$ cat src/rtl/hazard_scoreboard_unit_if.sv
// hazard_scoreboard_unit_if: decode/writeback/redirect inputs and stall/flush/scoreboard outputs of the hazard unit
interface hazard_scoreboard_unit_if #(
    parameter int NREGS     = 32,
    parameter int REG_W     = 5,
    parameter int MAX_LOADS = 4
);
    localparam int CW = $clog2(MAX_LOADS + 1);
    logic             id_valid;
    logic [REG_W-1:0] id_rs1;
    logic [REG_W-1:0] id_rs2;
    logic             id_uses_rs1;
    logic             id_uses_rs2;
    logic             id_memRead;
    logic [REG_W-1:0] id_rd;
    logic             wb_valid;
    logic             wb_memRead;
    logic [REG_W-1:0] wb_rd;
    logic             redirect;
    logic             fetch_ack;
    logic             stall;
    logic             flush;
    logic [NREGS-1:0] busy_vec;
    logic [CW-1:0]    pending_cnt;
    modport master (
        output id_valid, id_rs1, id_rs2, id_uses_rs1, id_uses_rs2, id_memRead, id_rd,
        output wb_valid, wb_memRead, wb_rd, redirect, fetch_ack,
        input  stall, flush, busy_vec, pending_cnt
    );
    modport slave (
        input  id_valid, id_rs1, id_rs2, id_uses_rs1, id_uses_rs2, id_memRead, id_rd,
        input  wb_valid, wb_memRead, wb_rd, redirect, fetch_ack,
        output stall, flush, busy_vec, pending_cnt
    );
endinterface

$ cat src/rtl/hazard_scoreboard_unit.sv
// hazard_scoreboard_unit: per-register load scoreboard, load-capacity limit and held redirect flush for decode
module hazard_scoreboard_unit #(
    parameter int NREGS     = 32,
    parameter int REG_W     = 5,
    parameter int MAX_LOADS = 4,
    parameter int WB_BYPASS = 1
) (
    input logic                    CLK,
    input logic                    nRST,
    hazard_scoreboard_unit_if.slave bus
);
    localparam int CW = $clog2(MAX_LOADS + 1);
    localparam logic [CW-1:0] MAXC = CW'(MAX_LOADS);
    localparam logic BYP = (WB_BYPASS != 0);

    typedef enum logic {IDLE, HOLD} state_t;

    state_t           r_state;
    logic [NREGS-1:0] r_busy;
    logic [CW-1:0]    r_cnt;
    logic [NREGS-1:0] w_busy_nx;
    logic [CW-1:0]    w_cnt_nx;
    logic             w_rel, w_issue, w_haz1, w_haz2, w_cap, w_stall, w_flush;

    assign w_rel   = bus.wb_valid & bus.wb_memRead;
    assign w_haz1  = bus.id_uses_rs1 && bus.id_rs1 != '0 && r_busy[bus.id_rs1]
                     && !(BYP && w_rel && bus.wb_rd == bus.id_rs1);
    assign w_haz2  = bus.id_uses_rs2 && bus.id_rs2 != '0 && r_busy[bus.id_rs2]
                     && !(BYP && w_rel && bus.wb_rd == bus.id_rs2);
    assign w_cap   = bus.id_memRead && r_cnt == MAXC && !w_rel;
    assign w_flush = bus.redirect | (r_state == HOLD);
    assign w_stall = bus.id_valid & !w_flush & (w_haz1 | w_haz2 | w_cap);
    assign w_issue = bus.id_valid & bus.id_memRead & !w_stall & !w_flush;

    // set after clear: a same-cycle issue is the younger writer of that register
    always_comb begin
        w_busy_nx = r_busy;
        if (w_rel) w_busy_nx[bus.wb_rd] = 1'b0;
        if (w_issue && bus.id_rd != '0) w_busy_nx[bus.id_rd] = 1'b1;
        w_busy_nx[0] = 1'b0;
    end

    assign w_cnt_nx = (w_issue && !w_rel && r_cnt != MAXC) ? r_cnt + 1'b1 :
                      (w_rel && !w_issue && r_cnt != '0)   ? r_cnt - 1'b1 : r_cnt;

    always_ff @(posedge CLK or negedge nRST) begin
        if (!nRST) begin
            r_state <= IDLE;
            r_busy  <= '0;
            r_cnt   <= '0;
        end else begin
            r_state <= (!bus.fetch_ack && (bus.redirect || r_state == HOLD)) ? HOLD : IDLE;
            r_busy  <= w_busy_nx;
            r_cnt   <= w_cnt_nx;
        end
    end

    // counter saturation is a protocol error upstream; value holds
    always_ff @(posedge CLK) begin
        if (nRST) begin
            assert (!(w_issue && !w_rel && r_cnt == MAXC));
            assert (!(w_rel && !w_issue && r_cnt == '0));
        end
    end

    assign bus.stall       = w_stall;
    assign bus.flush       = w_flush;
    assign bus.busy_vec    = r_busy;
    assign bus.pending_cnt = r_cnt;
endmodule

$ cat src/flat_wrapper.sv
// flat-port wrapper written by rule: the top's interface ports become plain ports
module hazard_scoreboard_unit_flat 
#(
    parameter int NREGS     = 32,
    parameter int REG_W     = 5,
    parameter int MAX_LOADS = 4,
    parameter int WB_BYPASS = 1
)
  (CLK, nRST, bus_id_valid, bus_id_rs1, bus_id_rs2, bus_id_uses_rs1, bus_id_uses_rs2, bus_id_memRead, bus_id_rd, bus_wb_valid, bus_wb_memRead, bus_wb_rd, bus_redirect, bus_fetch_ack, bus_stall, bus_flush, bus_busy_vec, bus_pending_cnt);
  hazard_scoreboard_unit_if #(.NREGS(NREGS), .REG_W(REG_W), .MAX_LOADS(MAX_LOADS)) bus_i ();
  input logic CLK;
  input logic nRST;
  input wire logic [$bits(bus_i.id_valid)-1:0] bus_id_valid;
  input wire logic [$bits(bus_i.id_rs1)-1:0] bus_id_rs1;
  input wire logic [$bits(bus_i.id_rs2)-1:0] bus_id_rs2;
  input wire logic [$bits(bus_i.id_uses_rs1)-1:0] bus_id_uses_rs1;
  input wire logic [$bits(bus_i.id_uses_rs2)-1:0] bus_id_uses_rs2;
  input wire logic [$bits(bus_i.id_memRead)-1:0] bus_id_memRead;
  input wire logic [$bits(bus_i.id_rd)-1:0] bus_id_rd;
  input wire logic [$bits(bus_i.wb_valid)-1:0] bus_wb_valid;
  input wire logic [$bits(bus_i.wb_memRead)-1:0] bus_wb_memRead;
  input wire logic [$bits(bus_i.wb_rd)-1:0] bus_wb_rd;
  input wire logic [$bits(bus_i.redirect)-1:0] bus_redirect;
  input wire logic [$bits(bus_i.fetch_ack)-1:0] bus_fetch_ack;
  output wire logic [$bits(bus_i.stall)-1:0] bus_stall;
  output wire logic [$bits(bus_i.flush)-1:0] bus_flush;
  output wire logic [$bits(bus_i.busy_vec)-1:0] bus_busy_vec;
  output wire logic [$bits(bus_i.pending_cnt)-1:0] bus_pending_cnt;
  assign bus_i.id_valid = bus_id_valid;
  assign bus_i.id_rs1 = bus_id_rs1;
  assign bus_i.id_rs2 = bus_id_rs2;
  assign bus_i.id_uses_rs1 = bus_id_uses_rs1;
  assign bus_i.id_uses_rs2 = bus_id_uses_rs2;
  assign bus_i.id_memRead = bus_id_memRead;
  assign bus_i.id_rd = bus_id_rd;
  assign bus_i.wb_valid = bus_wb_valid;
  assign bus_i.wb_memRead = bus_wb_memRead;
  assign bus_i.wb_rd = bus_wb_rd;
  assign bus_i.redirect = bus_redirect;
  assign bus_i.fetch_ack = bus_fetch_ack;
  assign bus_stall = bus_i.stall;
  assign bus_flush = bus_i.flush;
  assign bus_busy_vec = bus_i.busy_vec;
  assign bus_pending_cnt = bus_i.pending_cnt;
  hazard_scoreboard_unit #(.NREGS(NREGS), .REG_W(REG_W), .MAX_LOADS(MAX_LOADS), .WB_BYPASS(WB_BYPASS)) u_core (.CLK(CLK), .nRST(nRST), .bus(bus_i));
endmodule
$ cat config.mk
export PLATFORM = ihp-sg13g2
export DESIGN_NAME = hazard_scoreboard_unit_flat
export DESIGN_NICKNAME = d
export VERILOG_FILES = /design/src/rtl/hazard_scoreboard_unit_if.sv /design/src/rtl/hazard_scoreboard_unit.sv /design/src/flat_wrapper.sv
export SDC_FILE = /design/constraint.sdc
export NUM_CORES = 1
export LEC_CHECK = 0
export BUFFER_PORTS_ARGS = -buffer_cell sg13g2_buf_4
export CAP_MARGIN = 20
export CORE_ASPECT_RATIO = 1.5
export CORE_MARGIN = 20
export CORE_UTILIZATION = 25
export CTS_BUF_LIST = sg13g2_buf_8 sg13g2_buf_16
export CTS_CLUSTER_DIAMETER = 60
export CTS_CLUSTER_SIZE = 8
export DETAILED_ROUTE_END_ITERATION = 10
export GPL_TIMING_DRIVEN = 0
export PLACE_DENSITY = 0.52
export RECOVER_POWER = 25
export SYNTH_ARGS = -nofsm -noshare
export SYNTH_HDL_FRONTEND = slang
export SYNTH_SLANG_ARGS = --single-unit
$ cat constraint.sdc
create_clock -name CLK -period 1.95 [get_ports CLK]
set_clock_uncertainty 0.1 [all_clocks]
set_input_delay 0.195 -clock CLK [delete_from_list [all_inputs] [get_ports CLK]]
set_output_delay 0.195 -clock CLK [all_outputs]
set_load 0.005 [all_outputs]
### Word level (Yosys, flattened, before mapping)

Index checks and enable logic that the tools add are counted.

* mux-type cells: 13
* bitwise gates (word level): 12
* $add $sub $neg: 2
* eq/ne operators: 4
* reductions and logical operators: 31
* magnitude comparators: 6

Operators with widths (count)
* $mux 32: 2
* $and 32x32->32: 1
* $not 32->32: 1
* $or 32x32->32: 1
* $lt 5x6->1 const B: 4
* $logic_and 1x1->1: 18
* $reduce_bool 5->1: 3
* $bmux 1 s5: 2
* $demux 1 s5: 2
* $eq 5x5->1: 2
* $ge 5x1->1 const B: 2
* $logic_not 1->1: 7
* $and 1x1->1: 6
* $mux 3: 2
* $mux 1: 5
* $add 3x1->3 const B: 1
* $eq 3x3->1 const B: 1
* $ne 3x3->1 const B: 1
* $or 1x1->1: 3
* $reduce_bool 3->1: 1
* $sub 3x1->3 const B: 1
* $reduce_bool 2->1: 1
* $logic_or 1x1->1: 1

* register bits after elaboration: 35
* input bits: 30
* word-level logic and storage cells: 71
* output and inout bits: 37

### Depth between registers and ports, before layout

Gate-level depths: netlist of the first run.

* word-level depth: 15
* mapped depth: 10
* gate-level depth less buffers: 7

### Least setup slack after synthesis of the first run

Ideal clock, no wire load.

* path kind: input port to flip-flop
* from: in bus_id_rs1[3]
* to: reg u_core.r_busy[31], in the netlist u_core.bus.busy_vec[31]
* required time: 1719 ps
* arrival: 1520 ps
* library setup time: 131 ps
* buffers on the path: 3
* stages on the path: 10
* slack: 198 ps
* path through: buf_4 > mux4_1 > mux2_1 > mux2_1 > mux2_1 > a221oi_1 > buf_2 > nand4_1 > buf_4 > o21ai_1

* cells in the longest elaborated chain, start to end: 12
* elaborated cells between the ends (all ways): 17
* those cells by class: 1 x eq/ne; 3 x mux; 5 x bitwise; 8 x reduce/logical

Ends and longest elaborated chain
* start: declaration: line flat_wrapper.sv:14 `input wire logic [$bits(bus_i.id_rs1)-1:0] bus_id_rs1;`
* $bmux 1 s5 (tied with other cells): line hazard_scoreboard_unit.sv:26 `assign w_haz1 = bus.id_uses_rs1 && bus.id_rs1 != '0 && r_busy[bus.id_rs1]`
* $mux 1 (not written as such) (tied with other cells): line hazard_scoreboard_unit.sv:26
* $logic_and 1x1->1 or $logic_not 1->1 (tied branches): line hazard_scoreboard_unit.sv:26, hazard_scoreboard_unit.sv:27
* $logic_and 1x1->1 (*): line hazard_scoreboard_unit.sv:27 `&& !(BYP && w_rel && bus.wb_rd == bus.id_rs1);`
* $or 1x1->1 (*) (2 in series): line hazard_scoreboard_unit.sv:32 `assign w_stall = bus.id_valid & !w_flush & (w_haz1 | w_haz2 | w_cap);`
* $and 1x1->1 (*): line hazard_scoreboard_unit.sv:32
* $logic_not 1->1 (*): line hazard_scoreboard_unit.sv:33 `assign w_issue = bus.id_valid & bus.id_memRead & !w_stall & !w_flush;`
* $and 1x1->1 (*) (2 in series): line hazard_scoreboard_unit.sv:33
* $logic_and 1x1->1 (*): line hazard_scoreboard_unit.sv:39 `if (w_issue && bus.id_rd != '0) w_busy_nx[bus.id_rd] = 1'b1;`
* $mux 32 (*): line hazard_scoreboard_unit.sv:39
* via u_core.w_busy_nx[31]: line hazard_scoreboard_unit.sv:21 `logic [NREGS-1:0] w_busy_nx;`
* end signal: assignment: line hazard_scoreboard_unit.sv:53 `r_busy <= w_busy_nx;`
* end: declaration: line hazard_scoreboard_unit.sv:19 `logic [NREGS-1:0] r_busy;`

The timed path passes the listed nets; every way through them passes the cells marked *. The select of a mux whose other input is x is not followed.
A chain may end at the register's enable or synchronous reset.

### Final worst setup path of the first run

* from: in bus_id_rs1[1]
* to: reg u_core.r_cnt[2], in the netlist u_core.bus.pending_cnt[2]

* cells in the longest elaborated chain, start to end: 14
* elaborated cells between the ends (all ways): 22
* those cells by class: 1 x eq/ne; 3 x mux; 5 x bitwise; 13 x reduce/logical

Ends and longest elaborated chain
* $bmux 1 s5 (tied with other cells): line hazard_scoreboard_unit.sv:26
* $mux 1 (not written as such) (tied with other cells): line hazard_scoreboard_unit.sv:26
* $logic_and 1x1->1 or $logic_not 1->1 (tied branches): line hazard_scoreboard_unit.sv:26, hazard_scoreboard_unit.sv:27
* $logic_and 1x1->1 (*): line hazard_scoreboard_unit.sv:27
* $or 1x1->1 (*) (2 in series): line hazard_scoreboard_unit.sv:32
* $and 1x1->1 (*): line hazard_scoreboard_unit.sv:32
* $logic_not 1->1 (*): line hazard_scoreboard_unit.sv:33
* $and 1x1->1 (*) (2 in series): line hazard_scoreboard_unit.sv:33
* $logic_not 1->1: line hazard_scoreboard_unit.sv:44 `(w_rel && !w_issue && r_cnt != '0) ? r_cnt - 1'b1 : r_cnt;`
* $logic_and 1x1->1 (2 in series): line hazard_scoreboard_unit.sv:44
* $reduce_bool 2->1 (no source line)
* end signal: assignment: line hazard_scoreboard_unit.sv:54 `r_cnt <= w_cnt_nx;`
* end: declaration: line hazard_scoreboard_unit.sv:20 `logic [CW-1:0] r_cnt;`

Every way passes the cells marked *; elsewhere a longest branch is shown, timed or not. The select of a mux whose other input is x is not followed.

==> summary.md, run 1 <==
| Metric | Value |
|---|---|
| Drc violations | 0 |
| Dpl ws | -0.573 ns |
| YS warnings | 1 |
| Top cells by area, synth | dfrbpq_1 (41%), o21ai_1 (14%), mux4_1 (14%) |
| Final Setup Violations | 0 |
| Final hold violation count | 0 |
| Worst setup EP type | flop |
| Commonest non-fill, non-tap cell in the layout | o21ai_1 |
| Yosys cell types | 29 |
| Worst hold-check slack | around 0.053 ns |
| Slew Viols, Final | 0 |
| Total core area | around 16000 um2 |
| Initial DRC Count | 136 |
| Maximum clock path buffer count | 2 |
| Detail Route Antenna Nets | 0 |
| Critical Path Source | bus_id_rs1[1] |
| F_max | roughly 0.53 GHz |
| Commonest cells after routing, fill and taps aside | o21ai_1 (67), buf_4 (59), buf_1 (35), dfrbpq_1 (18), dfrbpq_2 (17) |
| Clock root cell | buf_8 |
| Final worst-path cycle share | 0.959 |
| Grt ovf | 0 |
| Placed insts | approximately 300 |
| Mean Syn Cell Area | 18.0 um2 |
| Initial antenna violation count | 0 |
| Pin count of the biggest net entering global routing | 9 |
| Post-DP HPWL | approximately 9.4 mm |
| Pins over their fanout limit | 0 |
| Mapped cell area | around 4200 um2 |
| Reg2reg setup slack | about 0.1 ns |
| Skew-Pair Late Insertion Delay | around 0.17 ns |
| Post-synth top flop | dfrbpq_1 |
| TNS Setup | 0 ns |
| WL per Instance | approximately 36 um |
| Worst-margin pin slew | 0.329 ns |
| Final GP Congestion | between 0.5 and 0.6 |
| Reg2Reg Depth | 10 |
| Non-filler cells, final | 335 |
| MaxCap Viol Count | 0 |
| Synth top area share | 0.407 |
| Cts bufs inserted | 9 |
| Die X | around 150 um |
| Chip height | 199 um |
| Worst setup path class | input port to flop |
| Diodes inserted | 0 |
| Leading area contributor after synthesis | dfrbpq_1 |
| Final instance area | 5620 um2 |
| Tap Count | 0 |
| Status | completed |
| Worst-path clk slew | around 0.030 ns |
| Vias in the first global route | about 2100 |
| CP required | about 1.9 ns |
| Fillcell total | ~1100 |
| 1st-pass router iterations | 4 |
| Pwr Total | between 2 and 2.5 mW |
| # H-tree levels | 3 |
| Cell count after synthesis | roughly 230 |
| Startpoint Class | input port |
| TritonCTS clock tree | built |
| Critical path arrival | 1.80 ns |
| Share of layout cells above drive strength 1 | 0.281 |
| Peak supply drop | between 4 and 5 mV |
| Routed WL | 12.1 mm |
| Crit path to | u_core.bus.pending_cnt[2] |
| Sequential area share after synthesis | 0.407 |
| Routed vias/inst | about 6.4 |
| Layout Nets | 362 |
| Initial core utilization | 0.258 |
| DIE AREA | 29100 um2 |
| Clock Sinks | 35 |
| Hold WC Path Type | input port to flop |
| Cell Pwr Density | 380 nW/um2 |
| Tmin final | ~1.9 ns |
| Overall Global Routing Usage | 0.0563 |
| Layout area overhead | 33.3% |
| Mapped Nets | between 200 and 300 |
| Vias | 2146 |
| Worst Slack Setup Final | 0.0800 ns |
| Leakage Power | approximately 710 nW |
| First-pass GRT wire length | approximately 17 mm |
| Seq cells post-synth | 35 |
| RR Startpoint | u_core.bus.busy_vec[4] |
| Final Util | 0.343 |
| I/O Pins | 67 |
| IO Port Bufs | between 50 and 60 |
| Placed Area | ~5100 um2 |
| RR Endpoint | u_core.bus.pending_cnt[2] |
| # hold bufs at CTS | 0 |
| Row count | between 40 and 50 |
| Rel. slew slack | 0.869 |
| CP Max Fanout | 7 |
[registers in the layout (all words and copies together) (netlist names)]
| register | cells |
|---|---|
| u_core.bus.busy_vec | 31 |
| u_core.bus.pending_cnt | 3 |
| u_core.r_state | 1 |
[cell usage after synthesis (6+ instances only)]
| cell | count |
|---|---|
| mux4_1 | 15 |
| nor2_1 | 9 |
| xor2_1 | 9 |
| inv_1 | 7 |
| nand4_1 | 6 |
| nand2b_1 | 7 |
| mux2_1 | 14 |
| o21ai_1 | 67 |
| dfrbpq_1 | 35 |
| nand2_1 | 10 |
| buf_1 | 9 |
[what timing repair did]
action,in CTS,in global routing
setup buffers,2,16
resized for setup,6,22
pin swaps,2,3
setup endpoints to repair,34,30
gates cloned,0,0
[worst min path at each step]
stage / slack [ns] / end / from / cells past startpoint
after floorplan: 0.15 / u_core.r_state / bus_fetch_ack / 1
after CTS: 0.04 / u_core.r_state / bus_fetch_ack / 2
final: 0.05 / u_core.r_state / bus_fetch_ack / 2
after global placement: 0.21 / u_core.bus.busy_vec[19] / u_core.bus.busy_vec[19] / 2
after detailed placement: 0.22 / u_core.bus.busy_vec[17] / u_core.bus.busy_vec[17] / 2
after global routing: 0.04 / u_core.r_state / bus_fetch_ack / 2
[routing by layer]
| layer | GRT usage | wire length [um] | up-vias |
|---|---|---|---|
| Metal1 | - | - | 1102 |
| Metal2 | 0.157 | 7090 | 1016 |
| Metal3 | 0.0784 | 4870 | 28 |
| Metal4 | 0 | 134 | 0 |
| Metal5 | 0 | 0 | - |
[power by group]
part           switching [mW]  internal [mW]  total (mW)
Combinational           0.171          0.247       0.419
Clock                   0.211          0.346       0.558
Sequential             0.0644           1.10        1.16
Total                   0.447           1.69        2.14
[critical path, cell delays in order]
cell and delay [ns]:
buf_16 0.05, buf_16 0.06, buf_16 0.07, mux2_1 0.15
mux4_1 0.21, mux2_1 0.12, mux2_1 0.13, a221oi_1 0.23
buf_2 0.14, buf_8 0.07, buf_1 0.11, a21oi_1 0.09
nor4_1 0.16
[cells by family (layout without fill, tap and decap cells)]
family	Yosys count	after routing	synth area share
simple gates	58	58	0.130
other cells	1	1	0.00172
buf+inv	25	126	0.0624
flops	35	35	0.407
compound gates	74	74	0.162
xor+xnor	12	12	0.0413
mux	29	29	0.196
[area by class of cell]
class	count	area, um2	share of cell area
buffer	18	229	0.0407
clock buffer	9	212	0.0378
multi-input combinational	173	2230	0.397
timing repair buffer	87	1130	0.201
tie	1	7.26	0.00129
sequential	35	1750	0.311
clock inverter	5	27.2	0.00484
inverter	7	38.1	0.00678
(Power assumes the default switching activity.)
==> inputs of run 2 (changes only) <==
- GPL_TIMING_DRIVEN: 0 -> not set
- RECOVER_POWER: 25 -> not set
==> summary.md, run 2 (same netlist as run 1, synthesis figures left out) <==
| Metric | Value |
|---|---|
| Reg2Reg Depth | 9 (-1) |
| Pin count of the biggest net entering global routing | 9 (unchanged) |
| Reg2reg setup slack | 0.14 ns (+0.04 ns) |
| Dpl ws | 0.0174 ns (+0.590 ns) |
| Chip height | 199 um (unchanged) |
| Worst Slack Setup Final | 0.143 ns (+0.0628 ns) |
| Grt ovf | 0 (unchanged) |
| Die X | 146 um (unchanged) |
| WL per Instance | 37.6 um (+4.3%) |
| Hold WC Path Type | input port to flop |
| Share of layout cells above drive strength 1 | 0.257 (-0.0234) |
| Critical path arrival | 1.73 ns (-0.07 ns) |
| Post-CTS setup buffers | 0 (-2) |
| # hold bufs at CTS | 0 (unchanged) |
| Leakage Power | 723 nW (+2.1%) |
| 1st-pass router iterations | 4 (unchanged) |
| Commonest cells after routing, fill and taps aside | o21ai_1 (67), buf_4 (65), dfrbpq_1 (35), mux4_1 (15), mux2_1 (14) |
| Overall Global Routing Usage | 0.0555 (-0.000863) |
| Diodes inserted | 0 (unchanged) |
| Tmin final | 1.81 ns (-0.0628 ns) |
| Final Setup Violations | 0 (unchanged) |
| CP required | 1.88 ns (about the same) |
| Post-DP HPWL | 9.38 mm (+0.10%) |
| Worst setup EP type | flop |
| Worst Hold Depth | 2 (unchanged) |
| Final hold violation count | 0 (unchanged) |
| Placed insts | 297 (-2.0%) |
| Pwr Total | 2.10 mW (-1.6%) |
| TritonCTS clock tree | built |
| Worst-path clk slew | 0.03 ns (about the same) |
| Max reg flops | 31 (unchanged) |
| Top layer in use | Metal4 |
| Post_cts resized | 0 (-6) |
| CP Max Fanout | 8 (+1) |
| Cell Pwr Density | 397 nW/um2 (+4.4%) |
| Maximum clock path buffer count | 2 (unchanged) |
| DIE AREA | 29100 um2 (unchanged) |
| Metal2 WL | 6.31 mm (-11%) |
| Peak supply drop | 2.98 mV (-29%) |
| Commonest non-fill, non-tap cell in the layout | o21ai_1 |
| Worst-margin pin slew | 0.447 ns (+0.118 ns) |
| Initial antenna violation count | 0 (unchanged) |
| Layout area overhead | 25.7% |
| Vias in the first global route | 2196 (+2.3%) |
| Worst Hold Launch | bus_fetch_ack |
| WL Metal3 | 4.74 mm (-2.6%) |
| Vias | 2147 (+0.047%) |
| Drc violations | 0 (unchanged) |
| RR Startpoint | u_core.bus.busy_vec[8] |
| Rel. slew slack | 0.822 (-0.0471) |
| Tap Count | 0 (unchanged) |
| Total core area | 16400 um2 (unchanged) |
| Initial core utilization | 0.258 (unchanged) |
| RR Endpoint | u_core.bus.busy_vec[27] |
| Clock root cell | buf_8 |
| Routed vias/inst | 6.90 (+7.8%) |
| Startpoint Class | flop |
| Row count | 41 (unchanged) |
| Clock Sinks | 35 (unchanged) |
| WHS Endpoint | u_core.r_state |
| Worst setup path class | flop to flop |
| Skew-Pair Late Insertion Delay | 0.17 ns (about the same) |
| RSZ-0062 raised after global routing | no |
| Pins over their fanout limit | 0 (unchanged) |
| Layout Nets | 338 (-6.6%) |
| F_max | 0.553 GHz (+3.5%) |
| First-pass GRT wire length | 17.0 mm (-1.3%) |
| Final GP Congestion | 0.511 (-0.18%) |
| Status | completed |
| Detail Route Antenna Nets | 0 (unchanged) |
| Initial DRC Count | 147 (+8.1%) |
| Routed WL | 11.7 mm (-3.2%) |
| Metal4 WL | 649 um (+380%) |
| MaxCap Viol Count | 0 (unchanged) |
| I/O Pins | 67 (unchanged) |
| Cts bufs inserted | 9 (unchanged) |
| # H-tree levels | 3 (unchanged) |
| Final worst-path cycle share | 0.927 (-0.0322) |
| Slew Viols, Final | 0 (unchanged) |
| TNS Setup | 0 ns (unchanged) |
| IO Port Bufs | 65 (+14%) |
| Non-filler cells, final | 311 (-7.2%) |
[run 2: routing by layer]
| layer | up-vias | track usage |
|---|---|---|
| Metal1 | 1063 | - |
| Metal3 | 91 | 0.0788 |
| Metal2 | 993 | 0.152 |
| Metal4 | 0 | 0.000964 |
| Metal5 | - | 0 |
[run 2: worst max path at each step]
| stage | end | cells after the start | slack, ns | startpoint |
|---|---|---|---|---|
| after global placement | u_core.bus.busy_vec[1] | 10 | 0.07 | bus_id_rs1[0] |
| after global routing | u_core.bus.busy_vec[23] | 9 | 0.03 | u_core.bus.busy_vec[10] |
| after CTS | u_core.bus.busy_vec[27] | 9 | 0.15 | u_core.bus.busy_vec[8] |
| after detailed placement | u_core.bus.busy_vec[23] | 10 | 0.02 | bus_id_rs1[0] |
| final | u_core.bus.busy_vec[27] | 9 | 0.14 | u_core.bus.busy_vec[8] |
| after floorplan | u_core.bus.busy_vec[31] | 10 | 0.20 | bus_id_rs1[3] |
[run 2: worst max-delay path: stages (launching register included)]
cell and delay, ns:
dfrbpq_1 0.22, mux2_1 0.14, mux4_1 0.20, mux2_1 0.12, mux2_1 0.13, a221oi_1 0.16
buf_1 0.15, nand4_1 0.13, buf_2 0.16, o21ai_1 0.14
[run 2: power breakdown]
part	internal [mW]	switching [mW]
registers	1.09	0.0694
logic	0.231	0.160
clock network	0.346	0.208
[run 2: cell type report]
type	count	area [um2]
fill	1089	11100
timing repair buffer	81	1070
sequential	35	1710
clock inverter	5	27.2
multi-input combinational	173	2230
clock buffer	9	212
inverter	7	38.1
tie	1	7.26
[run 2: stage by stage]
step	hold slack, ns	utilization	instance area [um2]
after floorplan	0.151	-	4210
after global placement	0.228	0.309	5060
after detailed placement	0.222	0.309	5060
after CTS	0.0404	0.324	5300
after global routing	0.0415	0.324	5300
final	0.0506	0.324	5300
==> inputs of run 3 (changes only) <==
- CORE_ASPECT_RATIO: 1.5 -> 1.25
- RECOVER_POWER: not set -> 100
==> summary.md, run 3 (same netlist as run 1, synthesis figures left out) <==
| Metric | Value |
|---|---|
| Status | completed |
| Peak supply drop | 8.11 mV (+170%) |
| Die X | 156 um (+6.9%) |
| Slew Viols, Final | 0 (unchanged) |
| Vias | 2178 (+1.4%) |
| Dpl ws | 0.00944 ns (-0.00800 ns) |
| Row count | 37 (-9.8%) |
| RSZ-0062 raised after global routing | no |
| Routed vias/inst | 6.96 (+0.80%) |
| Cell mode on critical path | mux2_1 |
| TritonCTS clock tree | built |
| IO Port Bufs | 65 (unchanged) |
| Final Util | 0.328 (+0.00396) |
| Skew-Pair Late Insertion Delay | 0.17 ns (about the same) |
| Grt ovf | 0 (unchanged) |
| Final instance area | 5300 um2 (about the same) |
| Worst Slack Setup Final | 0.136 ns (-0.00698 ns) |
| Cell Pwr Density | 395 nW/um2 (-0.43%) |
| Routed WL | 11.9 mm (+1.6%) |
| MaxCap Viol Count | 0 (unchanged) |
| Cts bufs inserted | 9 (unchanged) |
| Worst setup EP type | flop |
| F_max | 0.551 GHz (-0.38%) |
| Commonest cells after routing, fill and taps aside | o21ai_1 (67), dlygate4sd2_1 (36), dfrbpq_1 (35), buf_4 (28) |
| Critical path arrival | 1.77 ns (+0.04 ns) |
| Hold WC Path Type | input port to flop |
| Commonest non-fill, non-tap cell in the layout | o21ai_1 |
| Worst hold-check slack | 0.0476 ns (-0.00296 ns) |
| Initial core utilization | 0.261 (+0.00297) |
| Pin count of the biggest net entering global routing | 9 (unchanged) |
| Non-filler cells, final | 313 (+0.64%) |
| Initial DRC Count | 142 (-3.4%) |
| Worst Hold Depth | 2 (unchanged) |
| Grt Metal4 use | 0.00191 (+0.000946) |
| Post-CTS setup buffers | 0 (unchanged) |
| 1st-pass router iterations | 4 (unchanged) |
| Detail Route Antenna Nets | 0 (unchanged) |
| Final Setup Violations | 0 (unchanged) |
| CP Max Fanout | 8 (unchanged) |
| Startpoint Class | flop |
| Critical path, cell by cell | mux4_1 -> mux2_1 -> mux2_1 -> mux2_1 -> a221oi_1 -> buf_1 -> buf_1 -> xnor2_1 -> mux2_1 |
| Maximum clock path buffer count | 2 (unchanged) |
| Worst-path clk slew | 0.03 ns (about the same) |
| DIE AREA | 28900 um2 (-0.51%) |
| Worst-margin pin slew | 0.338 ns (-0.109 ns) |
| Worst setup path class | flop to flop |
| GR peak layer | Metal2 |
| Pins over their fanout limit | 0 (unchanged) |
| Final hold violation count | 0 (unchanged) |
| First-pass GRT wire length | 17.1 mm (+0.97%) |
| CP peak stage delay | 0.22 ns (about the same) |
| Vias in the first global route | 2256 (+2.7%) |
| Metal2 Use GR | 0.134 (-0.0183) |
| Tmin final | 1.81 ns (+0.00698 ns) |
| Final worst-path cycle share | 0.930 (+0.00358) |
| WL per Instance | 38.0 um (+0.97%) |
| Worst path buffer plus inverter count | 2 (unchanged) |
| Placed Area | 5070 um2 (+0.29%) |
| Layout Nets | 340 (+0.59%) |
| Metal3 usage | 0.0953 (+0.0165) |
| TNS Setup | 0 ns (unchanged) |
| # hold bufs at CTS | 0 (unchanged) |
| Placed insts | 299 (+0.67%) |
| Layout area overhead | 25.8% (about the same) |
| Max reg flops | 31 (unchanged) |
| Post_cts resized | 0 (unchanged) |
| Fillcell total | 1071 (-1.7%) |
| Critical path depth | 9 (unchanged) |
| Total core area | 16200 um2 (-1.1%) |
| Pwr Total | 2.10 mW (-0.36%) |
| Leakage Power | 706 nW (-2.3%) |
| Clock root cell | buf_8 |
| Tap Count | 0 (unchanged) |
| Initial antenna violation count | 0 (unchanged) |
| Critical path's slowest cell | dfrbpq_1 |
| Clock Sinks | 35 (unchanged) |
| Critical path's top delay family | multiplexers |
| Reg2Reg Depth | 9 (unchanged) |
| Final GP Congestion | 0.509 (-0.29%) |
| Post-DP HPWL | 9.20 mm (-1.8%) |
| CP required | 1.91 ns (+0.03 ns) |
| Share of layout cells above drive strength 1 | 0.131 (-0.126) |
| Overall Global Routing Usage | 0.0566 (+0.00114) |
| # H-tree levels | 3 (unchanged) |
| Diodes inserted | 0 (unchanged) |
| Chip height | 185 um (-7.0%) |
| Drc violations | 0 (unchanged) |
| Rel. slew slack | 0.865 (+0.0433) |
| I/O Pins | 67 (unchanged) |
run 3: cell types whose count changed in the layout (fill, tap and decap cells not counted):
cell / change
buf_1: +5
buf_2: -2
buf_4: -37
dlygate4sd2_1: +36
run 3: routing by layer:
layer,vias up,share of wire,wire (um)
Metal1,1062,-,-
Metal2,1046,0.49,5860
Metal3,70,0.47,5620
Metal4,0,0.035,414
Metal5,-,0,0
run 3: final timing paths:
| path | end | slack [ns] | from |
|---|---|---|---|
| min reg2reg | u_core.bus.busy_vec[17] | 0.23 | u_core.bus.busy_vec[17] |
| max | u_core.bus.pending_cnt[0] | 0.14 | u_core.bus.busy_vec[21] |
| max in group asynchronous | u_core.bus.busy_vec[31] | 1.02 | nRST |
| max reg2reg | u_core.bus.pending_cnt[0] | 0.14 | u_core.bus.busy_vec[21] |
| min in group asynchronous | u_core.bus.busy_vec[3] | 0.21 | nRST |
| min | u_core.r_state | 0.05 | bus_fetch_ack |
run 3: where the power goes:
group	internal, mW	switching (mW)	total [mW]
logic	0.217	0.163	0.379
clock network	0.346	0.219	0.566
registers	1.09	0.0633	1.15
run 3: layout make-up:
| cell class | instances | area [um2] | area share |
|---|---|---|---|
| clock buffers | 9 | 212 | 0.0400 |
| flip-flops and latches | 35 | 1710 | 0.323 |
| tie cells | 1 | 7.26 | 0.00137 |
| multi-input cells | 173 | 2230 | 0.420 |
| inverters | 7 | 38.1 | 0.00718 |
| repair buffers | 83 | 1070 | 0.203 |
| clock inverters | 5 | 27.2 | 0.00513 |
